**config.mk**
```make
export PLATFORM = asap7
export DESIGN_NAME = la_clkgate_seq
export DESIGN_NICKNAME = d
export VERILOG_FILES = /design/src/rtl/la_clkgate_seq.sv
export SDC_FILE = /design/constraint.sdc
export NUM_CORES = 1
export LEC_CHECK = 0
export BUFFER_PORTS_ARGS = -buffer_cell BUFx2_ASAP7_75t_R
export CAP_MARGIN = 20
export CORE_MARGIN = 1
export CORE_UTILIZATION = 61
export CORNER = BC
export DETAILED_ROUTE_END_ITERATION = 16
export GPL_TIMING_DRIVEN = 0
export HOLD_SLACK_MARGIN = 5.0
export PLACE_DENSITY_LB_ADDON = 0.12
export SYNTH_ARGS = -nofsm -noshare
export SYNTH_HDL_FRONTEND = slang
export SYNTH_SLANG_ARGS = --single-unit
```
**constraint.sdc**
```tcl
# times in ps, capacitances in fF
create_clock -name clk -period 270 [get_ports clk]
set_clock_uncertainty 15 [all_clocks]
set_input_delay 40.5 -clock clk [delete_from_list [all_inputs] [get_ports clk]]
set_output_delay 40.5 -clock clk [all_outputs]
set_load 1 [all_outputs]
```
**src/rtl/la_clkgate_seq.sv**
```systemverilog
// la_clkgate_seq -- clock-gate sequencer for N gated clock domains.
//
// Wake-ups are serialised with a programmable stagger to bound supply di/dt.
// Each requester is acknowledged once its gated clock has settled. A domain
// is gated off after it has been idle for HOLD consecutive cycles.
// The block lives in the always-on clock domain, next to the gate cells.
//
// Ports:
//   clk      always-on clock
//   nreset   synchronous active-low reset
//   req      per-domain clock request (level)
//   idle     per-domain idle indication from the domain logic
//   test_en  DFT override, forces every clock enable on
//   en       clock enables to the gate cells (en_q | {N{test_en}})
//   ack      per-domain clock stable, 2 cycles after en_q rises
//   busy     wake sequencing in progress
module la_clkgate_seq #(
    parameter int N       = 4,
    parameter int STAGGER = 4,
    parameter int HOLD    = 16,
    parameter int CW      = 8
) (
    input  logic         clk,
    input  logic         nreset,
    input  logic [N-1:0] req,
    input  logic [N-1:0] idle,
    input  logic         test_en,
    output logic [N-1:0] en,
    output logic [N-1:0] ack,
    output logic         busy
);

    localparam int PW = (N > 1) ? $clog2(N) : 1;

    typedef enum logic [1:0] {
        ST_OFF,
        ST_PEND,
        ST_SETTLE,
        ST_ON
    } state_t;

    state_t          state    [N];
    logic [CW-1:0]   idle_cnt [N];
    logic [N-1:0]    en_q;
    logic [N-1:0]    ack_q;
    logic [N-1:0]    settle_q;
    logic [CW-1:0]   timer;
    logic [PW-1:0]   ptr;

    logic [N-1:0]    cand;
    logic [N-1:0]    seq_vec;
    logic            grant_vld;
    logic            grant;
    logic [PW-1:0]   grant_idx;
    int unsigned     idx;

    // A PEND domain whose request has already dropped is not eligible, so a
    // withdrawn request never produces an enable pulse.
    always_comb begin
        cand    = '0;
        seq_vec = '0;
        for (int unsigned i = 0; i < N; i++) begin
            cand[i]    = (state[i] == ST_PEND) && req[i];
            seq_vec[i] = (state[i] == ST_PEND) || (state[i] == ST_SETTLE);
        end
    end

    // Circular scan starting at ptr; first eligible index wins.
    always_comb begin
        grant_vld = 1'b0;
        grant_idx = '0;
        idx       = 0;
        for (int unsigned k = 0; k < N; k++) begin
            idx = 32'(ptr) + k;
            if (idx >= N) idx = idx - N;
            if (!grant_vld && cand[PW'(idx)]) begin
                grant_vld = 1'b1;
                grant_idx = PW'(idx);
            end
        end
    end

    assign grant = grant_vld && (timer == '0);

    always_ff @(posedge clk) begin
        if (!nreset) begin
            en_q     <= '0;
            ack_q    <= '0;
            settle_q <= '0;
            timer    <= '0;
            ptr      <= '0;
            for (int unsigned i = 0; i < N; i++) begin
                state[i]    <= ST_OFF;
                idle_cnt[i] <= '0;
            end
        end else begin
            if (grant) begin
                timer <= CW'(STAGGER - 1);
                ptr   <= (grant_idx == PW'(N - 1)) ? '0 : grant_idx + PW'(1);
            end else if (timer != '0) begin
                timer <= timer - CW'(1);
            end

            for (int unsigned i = 0; i < N; i++) begin
                case (state[i])
                    ST_OFF: begin
                        if (req[i]) state[i] <= ST_PEND;
                    end
                    ST_PEND: begin
                        if (grant && (grant_idx == PW'(i))) begin
                            en_q[i]     <= 1'b1;
                            settle_q[i] <= 1'b0;
                            state[i]    <= ST_SETTLE;
                        end else if (!req[i]) begin
                            state[i] <= ST_OFF;
                        end
                    end
                    // settle_q marks the first settle cycle as spent.
                    ST_SETTLE: begin
                        if (settle_q[i]) begin
                            ack_q[i]    <= 1'b1;
                            idle_cnt[i] <= '0;
                            state[i]    <= ST_ON;
                        end else begin
                            settle_q[i] <= 1'b1;
                        end
                    end
                    ST_ON: begin
                        if (!req[i] && idle[i]) begin
                            if (idle_cnt[i] == CW'(HOLD - 1)) begin
                                en_q[i]     <= 1'b0;
                                ack_q[i]    <= 1'b0;
                                idle_cnt[i] <= '0;
                                state[i]    <= ST_OFF;
                            end else begin
                                idle_cnt[i] <= idle_cnt[i] + CW'(1);
                            end
                        end else begin
                            idle_cnt[i] <= '0;
                        end
                    end
                    default: state[i] <= ST_OFF;
                endcase
            end
        end
    end

    // test_en only reaches the gate cells; the gate cell latch absorbs it.
    assign en   = en_q | {N{test_en}};
    assign ack  = ack_q;
    assign busy = (|seq_vec) || (timer != '0);

endmodule

```
==> results of run 1 <==
## synth_stat cells (8+ instances only)
master | number | area [um^2]
OA211x2 | 9 | 1.050
OR3x1 | 15 | 1.312
OA21x2 | 18 | 1.837
OAI21x1 | 13 | 1.516
NAND2x1 | 27 | 2.362
BUFx2 | 12 | 0.8748
INVx1 | 40 | 1.750
OR4x1 | 11 | 1.123
AND2x2 | 15 | 1.312
OR2x2 | 13 | 1.137
AND4x1 | 11 | 1.123
XNOR2x2 | 8 | 1.283
NOR2x1 | 25 | 2.187
AND3x1 | 22 | 1.925
DFFHQNx1 | 62 | 18.08
AO21x1 | 34 | 2.974
AO32x1 | 8 | 0.9331
## registers in the layout, indices dropped and copies added (netlist names)
register and flops:
timer 8, en_q 4, ack 4, ptr 2, idle_cnt 32, state 8, settle_q 4
## cell type report
cell class	instances	area, um^2
sequential	62	18.09
tap	64	1.866
inverter	40	1.837
clock inverter	2	0.1458
timing repair buffer	26	1.997
multi-input combinational	265	27.32
fill	413	21.84
clock buffer	14	2.114
buffer	15	1.298
## critical path, stage by stage (launching register included)
cell and delay (ps):
DFFHQNx1 42, BUFx6f 16, INVx4 7, AO22x2 19, AO221x1 23, NOR2x1 9, AND4x1 24, INVx1 6
BUFx2 14
## worst max path at each step
stage,to,cells past startpoint,start
floorplan,state[3][1],5,idle_cnt[3][2]
CTS,busy,7,state[0][0]
global placement,en_q[3],7,req[3]
finish,busy,8,state[3][0]
global route,busy,8,state[3][0]
detailed placement,en_q[3],7,req[3]
## what timing repair did
item	4_1_cts	5_1_grt
hold buffers	0	0
endpoints found under the hold margin	0	0
setup buffers	0	7
endpoints found under the setup margin	1	1
resized for setup	5	7
## layout by cell type (no fill, tap or decap), drive strengths merged
| master | netlist | routed |
|---|---|---|
| AND2 | 15 | 15 |
| AND3 | 22 | 22 |
| AND4 | 12 | 12 |
| AND5 | 4 | 4 |
| AO21 | 34 | 34 |
| AO211 | 1 | 1 |
| AO22 | 2 | 2 |
| AO221 | 3 | 3 |
| AO31 | 1 | 1 |
| AO32 | 8 | 8 |
| AOI21 | 5 | 5 |
| AOI211 | 3 | 3 |
| AOI221 | 1 | 1 |
| BUF | 15 | 55 |
| DFFHQN | 62 | 62 |
| INV | 40 | 42 |
| NAND2 | 27 | 27 |
| NAND3 | 1 | 1 |
| NOR2 | 25 | 25 |
| NOR3 | 5 | 5 |
| OA21 | 18 | 18 |
| OA211 | 9 | 9 |
| OAI21 | 13 | 13 |
| OAI22 | 3 | 3 |
| OR2 | 13 | 13 |
| OR3 | 16 | 16 |
| OR4 | 13 | 13 |
| OR5 | 2 | 2 |
| XNOR2 | 8 | 8 |
| XOR2 | 1 | 1 |
## power groups by stage
stage | clock network [mW] | logic (mW) | registers [mW]
3_5_place_dp | 0 | 0.305 | 0.451
5_1_grt | 0.354 | 0.341 | 0.441
6_report | 0.340 | 0.328 | 0.438
3_3_place_gp | 0 | 0.302 | 0.450
4_1_cts | 0.344 | 0.307 | 0.437
2_1_floorplan | 0 | 0.273 | 0.447
## metrics by stage
step / hold WS (ps) / cell area [um^2] / util / setup WS [ps] / std cells
after floorplan: 20.07 / 48.33 / - / 40.00 / 382
after global placement: 21.10 / 51.58 / 0.6742 / 22.05 / 465
after detailed placement: 21.16 / 51.58 / 0.6742 / 19.80 / 465
after CTS: 9.896 / 53.96 / 0.7052 / 0.8756 / 481
after global routing: 9.791 / 54.68 / 0.7146 / 0.2313 / 488
final: 11.45 / 54.68 / 0.7146 / 7.104 / 488
## metal layers
| layer | vias up | track usage |
|---|---|---|
| M6 | 0 | 0 |
| M7 | - | 0 |
| M4 | 21 | 0.01739 |
| M1 | 1424 | - |
| M2 | 1862 | 0.2010 |
| M3 | 160 | 0.1636 |
| M5 | 0 | 0.02813 |
## kinds of logic (layout without fill, tap and decap cells)
logic type,Yosys count,count (layout)
simple gates,155,155
compound gates,101,101
flops,62,62
buf+inv,55,97
xor+xnor,9,9
==> key figures, run 1 <==
Worst hold path
  • Hold Crit Endpoint: state[1][0]
  • Min-delay src: req[1]
  • Min-delay worst type: in -> reg
  • Hold-critical path depth: 4

Floorplanning
  • Std-Cell Rows: 32
  • Die Width: 10.90 um
  • DIE AREA: 118.8 um^2
  • Die Height: 10.90 um
  • Initial core utilization: 0.6317
  • Core Area: 76.52 um^2
  • Top-level I/O count: 20

Route
  • Highest routed layer: M5
  • Routed Antenna Nets: 0
  • 1st-pass router iterations: 4
  • Via count: 3467
  • Wire per inst: 1.648 um
  • Vias per Instance: just over 7
  • DR iter-0 viols: 129
  • Wire length on M2: between 300 and 400 um
  • Routed wl M4: between 50 and 60 um
  • Drt total wl: 804 um
  • DRC Markers: 0
  • M3 routed WL: 389 um

STA
  • Setup TNS: 0 ps
  • Final count of negative-setup-slack endpoints: 0
  • Slew margin rel.: 0.7785
  • Fin. max-slew vios: 0
  • RSZ-0062 raised after global routing: no
  • Fmax: 3.804 GHz
  • Tmin final: about 260 ps
  • Hold Fails Final Rpt: 0
  • Period utilization: 0.9737
  • Worst-margin pin slew: 70.90 ps

Critical path
  • Worst reg2reg path depth: 6
  • RR Startpoint: state[2][0]
  • WS Path Type: reg -> out
  • FF-to-FF setup slack: between 20 and 25 ps
  • R2r endpoint: en_q[3]
  • Arrival @ worst endpoint: approximately 210 ps
  • Req. time, crit path: 215 ps
  • Critical-path maximum fanout: 5
  • Crit. End Element: primary output
  • Critical Path Source Type: register

Pwr
  • Combinational Power Share: 0.296
  • Clk network pwr share: 0.308
  • Psw: ~0.33 mW
  • Switching part of the total: 0.2943
  • Leakage: 34.60 nW
  • Maximum vdd drop: 5959 uV
  • Int Power: between 0.7 and 0.8 mW
  • Sequential Power Share: 0.396
  • Power per cell area: 20230 nW/um^2
  • Overall Power: 1.106 mW

Logic synthesis
  • Largest family of logic cells by synthesized area: simple AND/OR/NAND/NOR gates
  • Cells after synthesis: 382
  • Unique masters post-synth: 36
  • Synth warnings: 1
  • Fraction of the mapped netlist area in adder cells: 0
  • Simple-Gate Fraction of Synth Area: 0.3026
  • Seq/Total Area, Yosys: 0.3741
  • Ys flop type: DFFHQNx1
  • FFs w/ async S/R, synth: 0
  • Compound-Gate Fraction of Synth Area: 0.2326
  • Cell area after synthesis: 48.33 um^2
  • Yosys reg bits: 62
  • Xor/xnor share of the synthesized area: 0.02986
  • Post-synth net total: 393
  • Syn_area_per_cell: 0.1265 um^2

Clock network
  • CTS tree: built
  • Max Root-Sink Buffers: 2
  • CTS root buf: BUFx2
  • Worst-skew pair later-pin latency: ~46 ps
  • Worst-path clk slew: 24 ps
  • Clock H-tree levels: 3
  • Sink Count: just over 60
  • TritonCTS Buffers: 9

Place
  • Port Buf Inserts: 19
  • Post-DP HPWL: 592.8 um
  • GPL Wtd Cong: ~0.55

Status
  • Status: complete, no violations

Global route
  • Pin count of the biggest net entering global routing: 12
  • First-pass GRT wire length: 1350 um
  • Gr ovfl total: 0
  • Vias in the first global route: 3133
  • Global Route Usage Sum: 0.08434

Run
  • Reported max-cap violation count: 0

Finish
  • Post-layout nets: 430
  • Area growth, synth to finish: 13.12%
  • Share of layout cells above drive strength 1: 0.3137
  • Ant. Diodes: 0
Power figures use the tool's default switching activity.
==> run 2, diff against run 1 <==
Settings changed: CORE_ASPECT_RATIO set to 1.4, SLEW_MARGIN set to 20.
==> key figures, run 2 (synthesized netlist as in run 1, its figures left out) <==
STA
  • Period utilization: 0.9707
  • Final WS setup: approximately 7.9 ps
  • Hold Fails Final Rpt: 0
  • Slew margin rel.: 0.7806
  • RSZ-0062 raised after global routing: no
  • Tmin final: between 200 and 300 ps
  • Fmax: 3.815 GHz
  • Final count of negative-setup-slack endpoints: 0
  • Fin. max-slew vios: 0
  • Worst-margin pin slew: 70.21 ps
  • Setup TNS: 0 ps

Finish
  • Commonest non-fill, non-tap cell in the layout: DFFHQNx1
  • Fillcell total: 426
  • Share of layout cells above drive strength 1: 0.3113
  • Post-route cell area: approximately 54 um^2
  • Post-layout nets: 430
  • Highest-count cells in the layout ignoring fill and taps: 62 x DFFHQNx1, 39 x BUFx2, 37 x INVx1
  • Post-Layout Cell Count: 500
  • Biggest register: idle_cnt
  • Largest register FFs: 32
  • Area growth, synth to finish: 12.13%
  • Top flop regs: idle_cnt: 32 flops, state: 8 flops, timer: 8 flops
  • Ant. Diodes: 0

Run
  • Reported max-cap violation count: 0

Critical path
  • Critical-path maximum fanout: 10
  • Critical Path Source Type: register
  • Worst path cell trace: BUFx2, AO22x2, AO221x1, NOR2x1, AND4x1, INVx1, BUFx2
  • Crit path largest cell delay: 37 ps
  • Crit-path most repeated cell: BUFx2
  • CP max-delay cell: DFFHQNx1
  • Critical path's top delay family: compound AO/OA/AOI/OAI gates
  • Buf/Inv on CP: 3
  • Arrival @ worst endpoint: 207 ps
  • Crit. End Element: primary output
  • WS Path Type: reg -> out
  • Req. time, crit path: 215 ps

Pwr
  • Combinational Power Share: 0.333
  • Overall Power: 0.9990 mW
  • Clk network pwr share: 0.231
  • Psw: 0.3181 mW
  • Int Power: 0.6809 mW
  • Sequential Power Share: 0.437
  • Leakage: 33.55 nW
  • Maximum vdd drop: 4435 uV
  • Switching part of the total: 0.3184
  • Power per cell area: between 15000 and 20000 nW/um^2

Route
  • DR iter-0 viols: 56
  • Routed Antenna Nets: 0
  • Via count: 3438
  • Drt total wl: 815 um
  • Vias per Instance: 6.876
  • 1st-pass router iterations: 4
  • Wire per inst: 1.630 um
  • DRC Markers: 0

Floorplanning
  • Std-Cell Rows: 38
  • Top-level I/O count: 20
  • Core Area: 76.46 um^2
  • Die Height: 12.53 um
  • DIE AREA: 119.3 um^2
  • Die Width: 9.523 um
  • Initial core utilization: 0.6322

Worst hold path
  • Min-delay worst type: in -> reg

Place
  • Placed cell areas: 51.93 um^2
  • GPL Wtd Cong: ~0.55
  • Post-DP HPWL: 599.4 um
  • Dpl ws: 21.25 ps
  • Placed Cells: 477
  • Port Buf Inserts: 19

Clock network
  • Worst-skew pair later-pin latency: 46 ps
  • Clock H-tree levels: 3
  • TritonCTS Buffers: 9
  • CTS tree: built
  • Cts hold-fix bufs: 0
  • Max Root-Sink Buffers: 2
  • Sink Count: 62
  • CTS root buf: BUFx2
  • Worst-path clk slew: 23 ps

Global route
  • Vias in the first global route: 3236
  • Pin count of the biggest net entering global routing: 11
  • First-pass GRT wire length: ~1300 um
  • Gr ovfl total: 0
  • Global Route Usage Sum: 0.08778

Status
  • Status: complete, no violations
[run 2: what timing repair did]
action | 4_1_cts | 5_1_grt
gates resized for setup | 5 | 5
setup buffers | 0 | 7
pin swaps | 0 | 0
hold endpoints to repair | 0 | 0
cloned | 0 | 0
endpoints found under the setup margin | 1 | 1
[run 2: area by class of cell]
class / instances / area (um^2) / area share
Buffer: 15 / 1.283 / 0.02367
Clock buffer: 14 / 1.312 / 0.02421
Clock inverter: 2 / 0.1458 / 0.002690
Inverter: 40 / 1.837 / 0.03390
Multi-Input combinational cell: 265 / 27.32 / 0.5042
Sequential cell: 62 / 18.08 / 0.3336
Tap cell: 76 / 2.216 / 0.04089
Timing Repair Buffer: 26 / 1.997 / 0.03686
[run 2: final timing paths]
| kind | from | endpoint | slack, ps | cells after the start |
|---|---|---|---|---|
| hold / removal | req[1] | state[1][0] | 13 | 4 |
| hold reg to reg | idle_cnt[1][3] | idle_cnt[1][3] | 22 | 1 |
| setup reg to reg | state[2][0] | en_q[3] | 25 | 6 |
| setup / recovery | state[0][1] | busy | 8 | 7 |
[run 2: power by group through the flow]
stage | clock network [mW] | logic [mW] | registers, mW
3_3_place_gp | 0 | 0.303 | 0.449
5_1_grt | 0.242 | 0.344 | 0.438
2_1_floorplan | 0 | 0.273 | 0.447
4_1_cts | 0.232 | 0.308 | 0.436
6_report | 0.230 | 0.333 | 0.436
3_5_place_dp | 0 | 0.305 | 0.450
[run 2: worst reg2reg max path: stages (launching register included)]
cell and delay (ps):
DFFHQNx1 57, INVx1 18, AND3x1 21, AO32x1 30
AOI211x1 35, AND4x1 42, OA21x2 23
[run 2: routing by layer]
layer  up-vias  wire length, um  global-route usage
M7           -                0                   0
M5           0               23             0.03280
M6           0                0                   0
M4          24               48             0.02827
M3         131              433              0.1926
M2        1859              309              0.1721
M1        1424                -                   -
[run 2: per-stage QoR]
| stage | hold slack (ps) | utilization |
|---|---|---|
| floorplan | 20.07 | - |
| CTS | 10.38 | 0.6998 |
| detailed placement | 21.41 | 0.6793 |
| finish | 12.62 | 0.7088 |
| global route | 10.50 | 0.7088 |
| global placement | 21.09 | 0.6793 |
==> run 3, diff against run 2 <==
Settings changed: CTS_CLUSTER_SIZE set to 40, REMOVE_ABC_BUFFERS set to 1.
==> key figures, run 3 (synthesized netlist as in run 1, its figures left out) <==
Floorplanning
  • Core Area: around 76 um^2
  • Top-level I/O count: 20
  • Die Height: 12.53 um
  • Die Width: 9.523 um
  • DIE AREA: 119.3 um^2
  • Std-Cell Rows: 38
  • Initial core utilization: 0.6322

Finish
  • Post-layout util: 0.6886
  • Ant. Diodes: 0
  • Post-route cell area: 52.65 um^2
  • Commonest non-fill, non-tap cell in the layout: DFFHQNx1
  • Post-Layout Cell Count: 481
  • Top flop regs: idle_cnt: 32 flops, state: 8 flops, timer: 8 flops
  • Post-layout nets: about 410
  • Share of layout cells above drive strength 1: 0.2815
  • Area growth, synth to finish: 8.928%
  • Highest-count cells in the layout ignoring fill and taps: 58 x DFFHQNx1, 39 x INVx1, 34 x AO21x1
  • Largest register FFs: 32
  • Biggest register: idle_cnt

STA
  • Slew margin rel.: 0.6591
  • Fmax: between 3 and 4 GHz
  • Tmin final: approximately 270 ps
  • Setup TNS: 0 ps
  • Final count of negative-setup-slack endpoints: 0
  • Fin Hold WS: around 16 ps
  • Hold Fails Final Rpt: 0
  • Fin. max-slew vios: 0
  • Period utilization: 0.9858
  • Final WS setup: 3.827 ps
  • Worst-margin pin slew: 109.1 ps

Pwr
  • Leakage: 32.04 nW
  • Maximum vdd drop: 3387 uV
  • Overall Power: 0.9796 mW
  • Power per cell area: 18610 nW/um^2

Clock network
  • Max Root-Sink Buffers: 2
  • Clock H-tree levels: 3
  • CTS tree: built
  • CTS root buf: BUFx2
  • Worst-path clk slew: 18 ps
  • Sink Count: 62
  • TritonCTS Buffers: 9
  • Worst-skew pair later-pin latency: 45 ps

Global route
  • Pin count of the biggest net entering global routing: 39
  • Routing usage on M3: 0.1836
  • First-pass GRT wire length: between 1000 and 1500 um
  • GR Util M4: 0.02094
  • Global Route Usage Sum: 0.08549
  • GRT busiest layer: M3
  • GRT M2 Usage: 0.1726
  • Gr ovfl total: 0
  • Vias in the first global route: 3174

Worst hold path
  • Min-delay worst type: in -> reg
  • Hold-critical path depth: 4

Route
  • 1st-pass router iterations: 3
  • Wire per inst: 1.620 um
  • Via count: 3340
  • Vias per Instance: 6.944
  • DR iter-0 viols: 33
  • Drt total wl: about 780 um
  • Routed Antenna Nets: 0
  • DRC Markers: 0

Critical path
  • Crit. End Element: register
  • Critical-path maximum fanout: 38
  • Critical Path Source Type: input pin
  • WS Path Type: in -> reg
  • Arrival @ worst endpoint: approximately 290 ps
  • Req. time, crit path: 290 ps
  • Worst reg2reg path depth: 6

Place
  • Dpl ws: -40.08 ps
  • Placed Cells: roughly 460
  • Post-DP HPWL: 566.4 um
  • Port Buf Inserts: 19
  • Placed cell areas: 50.74 um^2
  • GPL Wtd Cong: 0.5495

Run
  • Reported max-cap violation count: 0

Status
  • Status: complete, no violations
run 3: cell types whose count changed in the layout (fill, tap and decap cells not counted), moves of 4 or more:
cell / change
BUFx2: -10
DFFHQNx2: +4
DFFHQNx1: -4
BUFx3: -4
run 3: timing repair:
item                       4_1_cts  5_1_grt
setup buffers                    2        3
hold buffers                     0        0
resized for setup                3        3
setup endpoints to repair        1        1
run 3: final timing paths:
| kind | from | to | slack [ps] |
|---|---|---|---|
| max | nreset | idle_cnt[2][6] | 4 |
| min | req[1] | state[1][0] | 16 |
| max reg2reg | state[1][1] | en_q[3] | 18 |
| min reg2reg | ack[0] | ack[0] | 22 |
run 3: report_power, final:
| group | internal [mW] | total (mW) | switching, mW |
|---|---|---|---|
| Combinational | 0.161 | 0.303 | 0.142 |
| Clock | 0.112 | 0.227 | 0.115 |
| Sequential | 0.406 | 0.449 | 0.0434 |
run 3: area by class of cell:
cell class / instances / area (um^2)
inverters: 40 / 1.764
clock buffers: 14 / 1.385
repair buffers: 24 / 1.837
well taps: 76 / 2.216
multi-input cells: 265 / 27.31
fillers: 411 / 23.81
flip-flops and latches: 62 / 18.14
run 3: metal layers:
layer | part of all wire | up-vias | routed length (um)
M1 | - | 1388 | -
M2 | 0.38 | 1809 | 298
M3 | 0.54 | 120 | 418
M4 | 0.051 | 23 | 40
M5 | 0.028 | 0 | 22
M6 | 0 | 0 | 0
M7 | 0 | - | 0
run 3: critical path, cell delays in order:
cell and delay (ps):
BUFx2 46, INVx1 65, OR5x1 52, OR2x2 27, AO21x1 18, AO21x1 16
NAND2x1 9
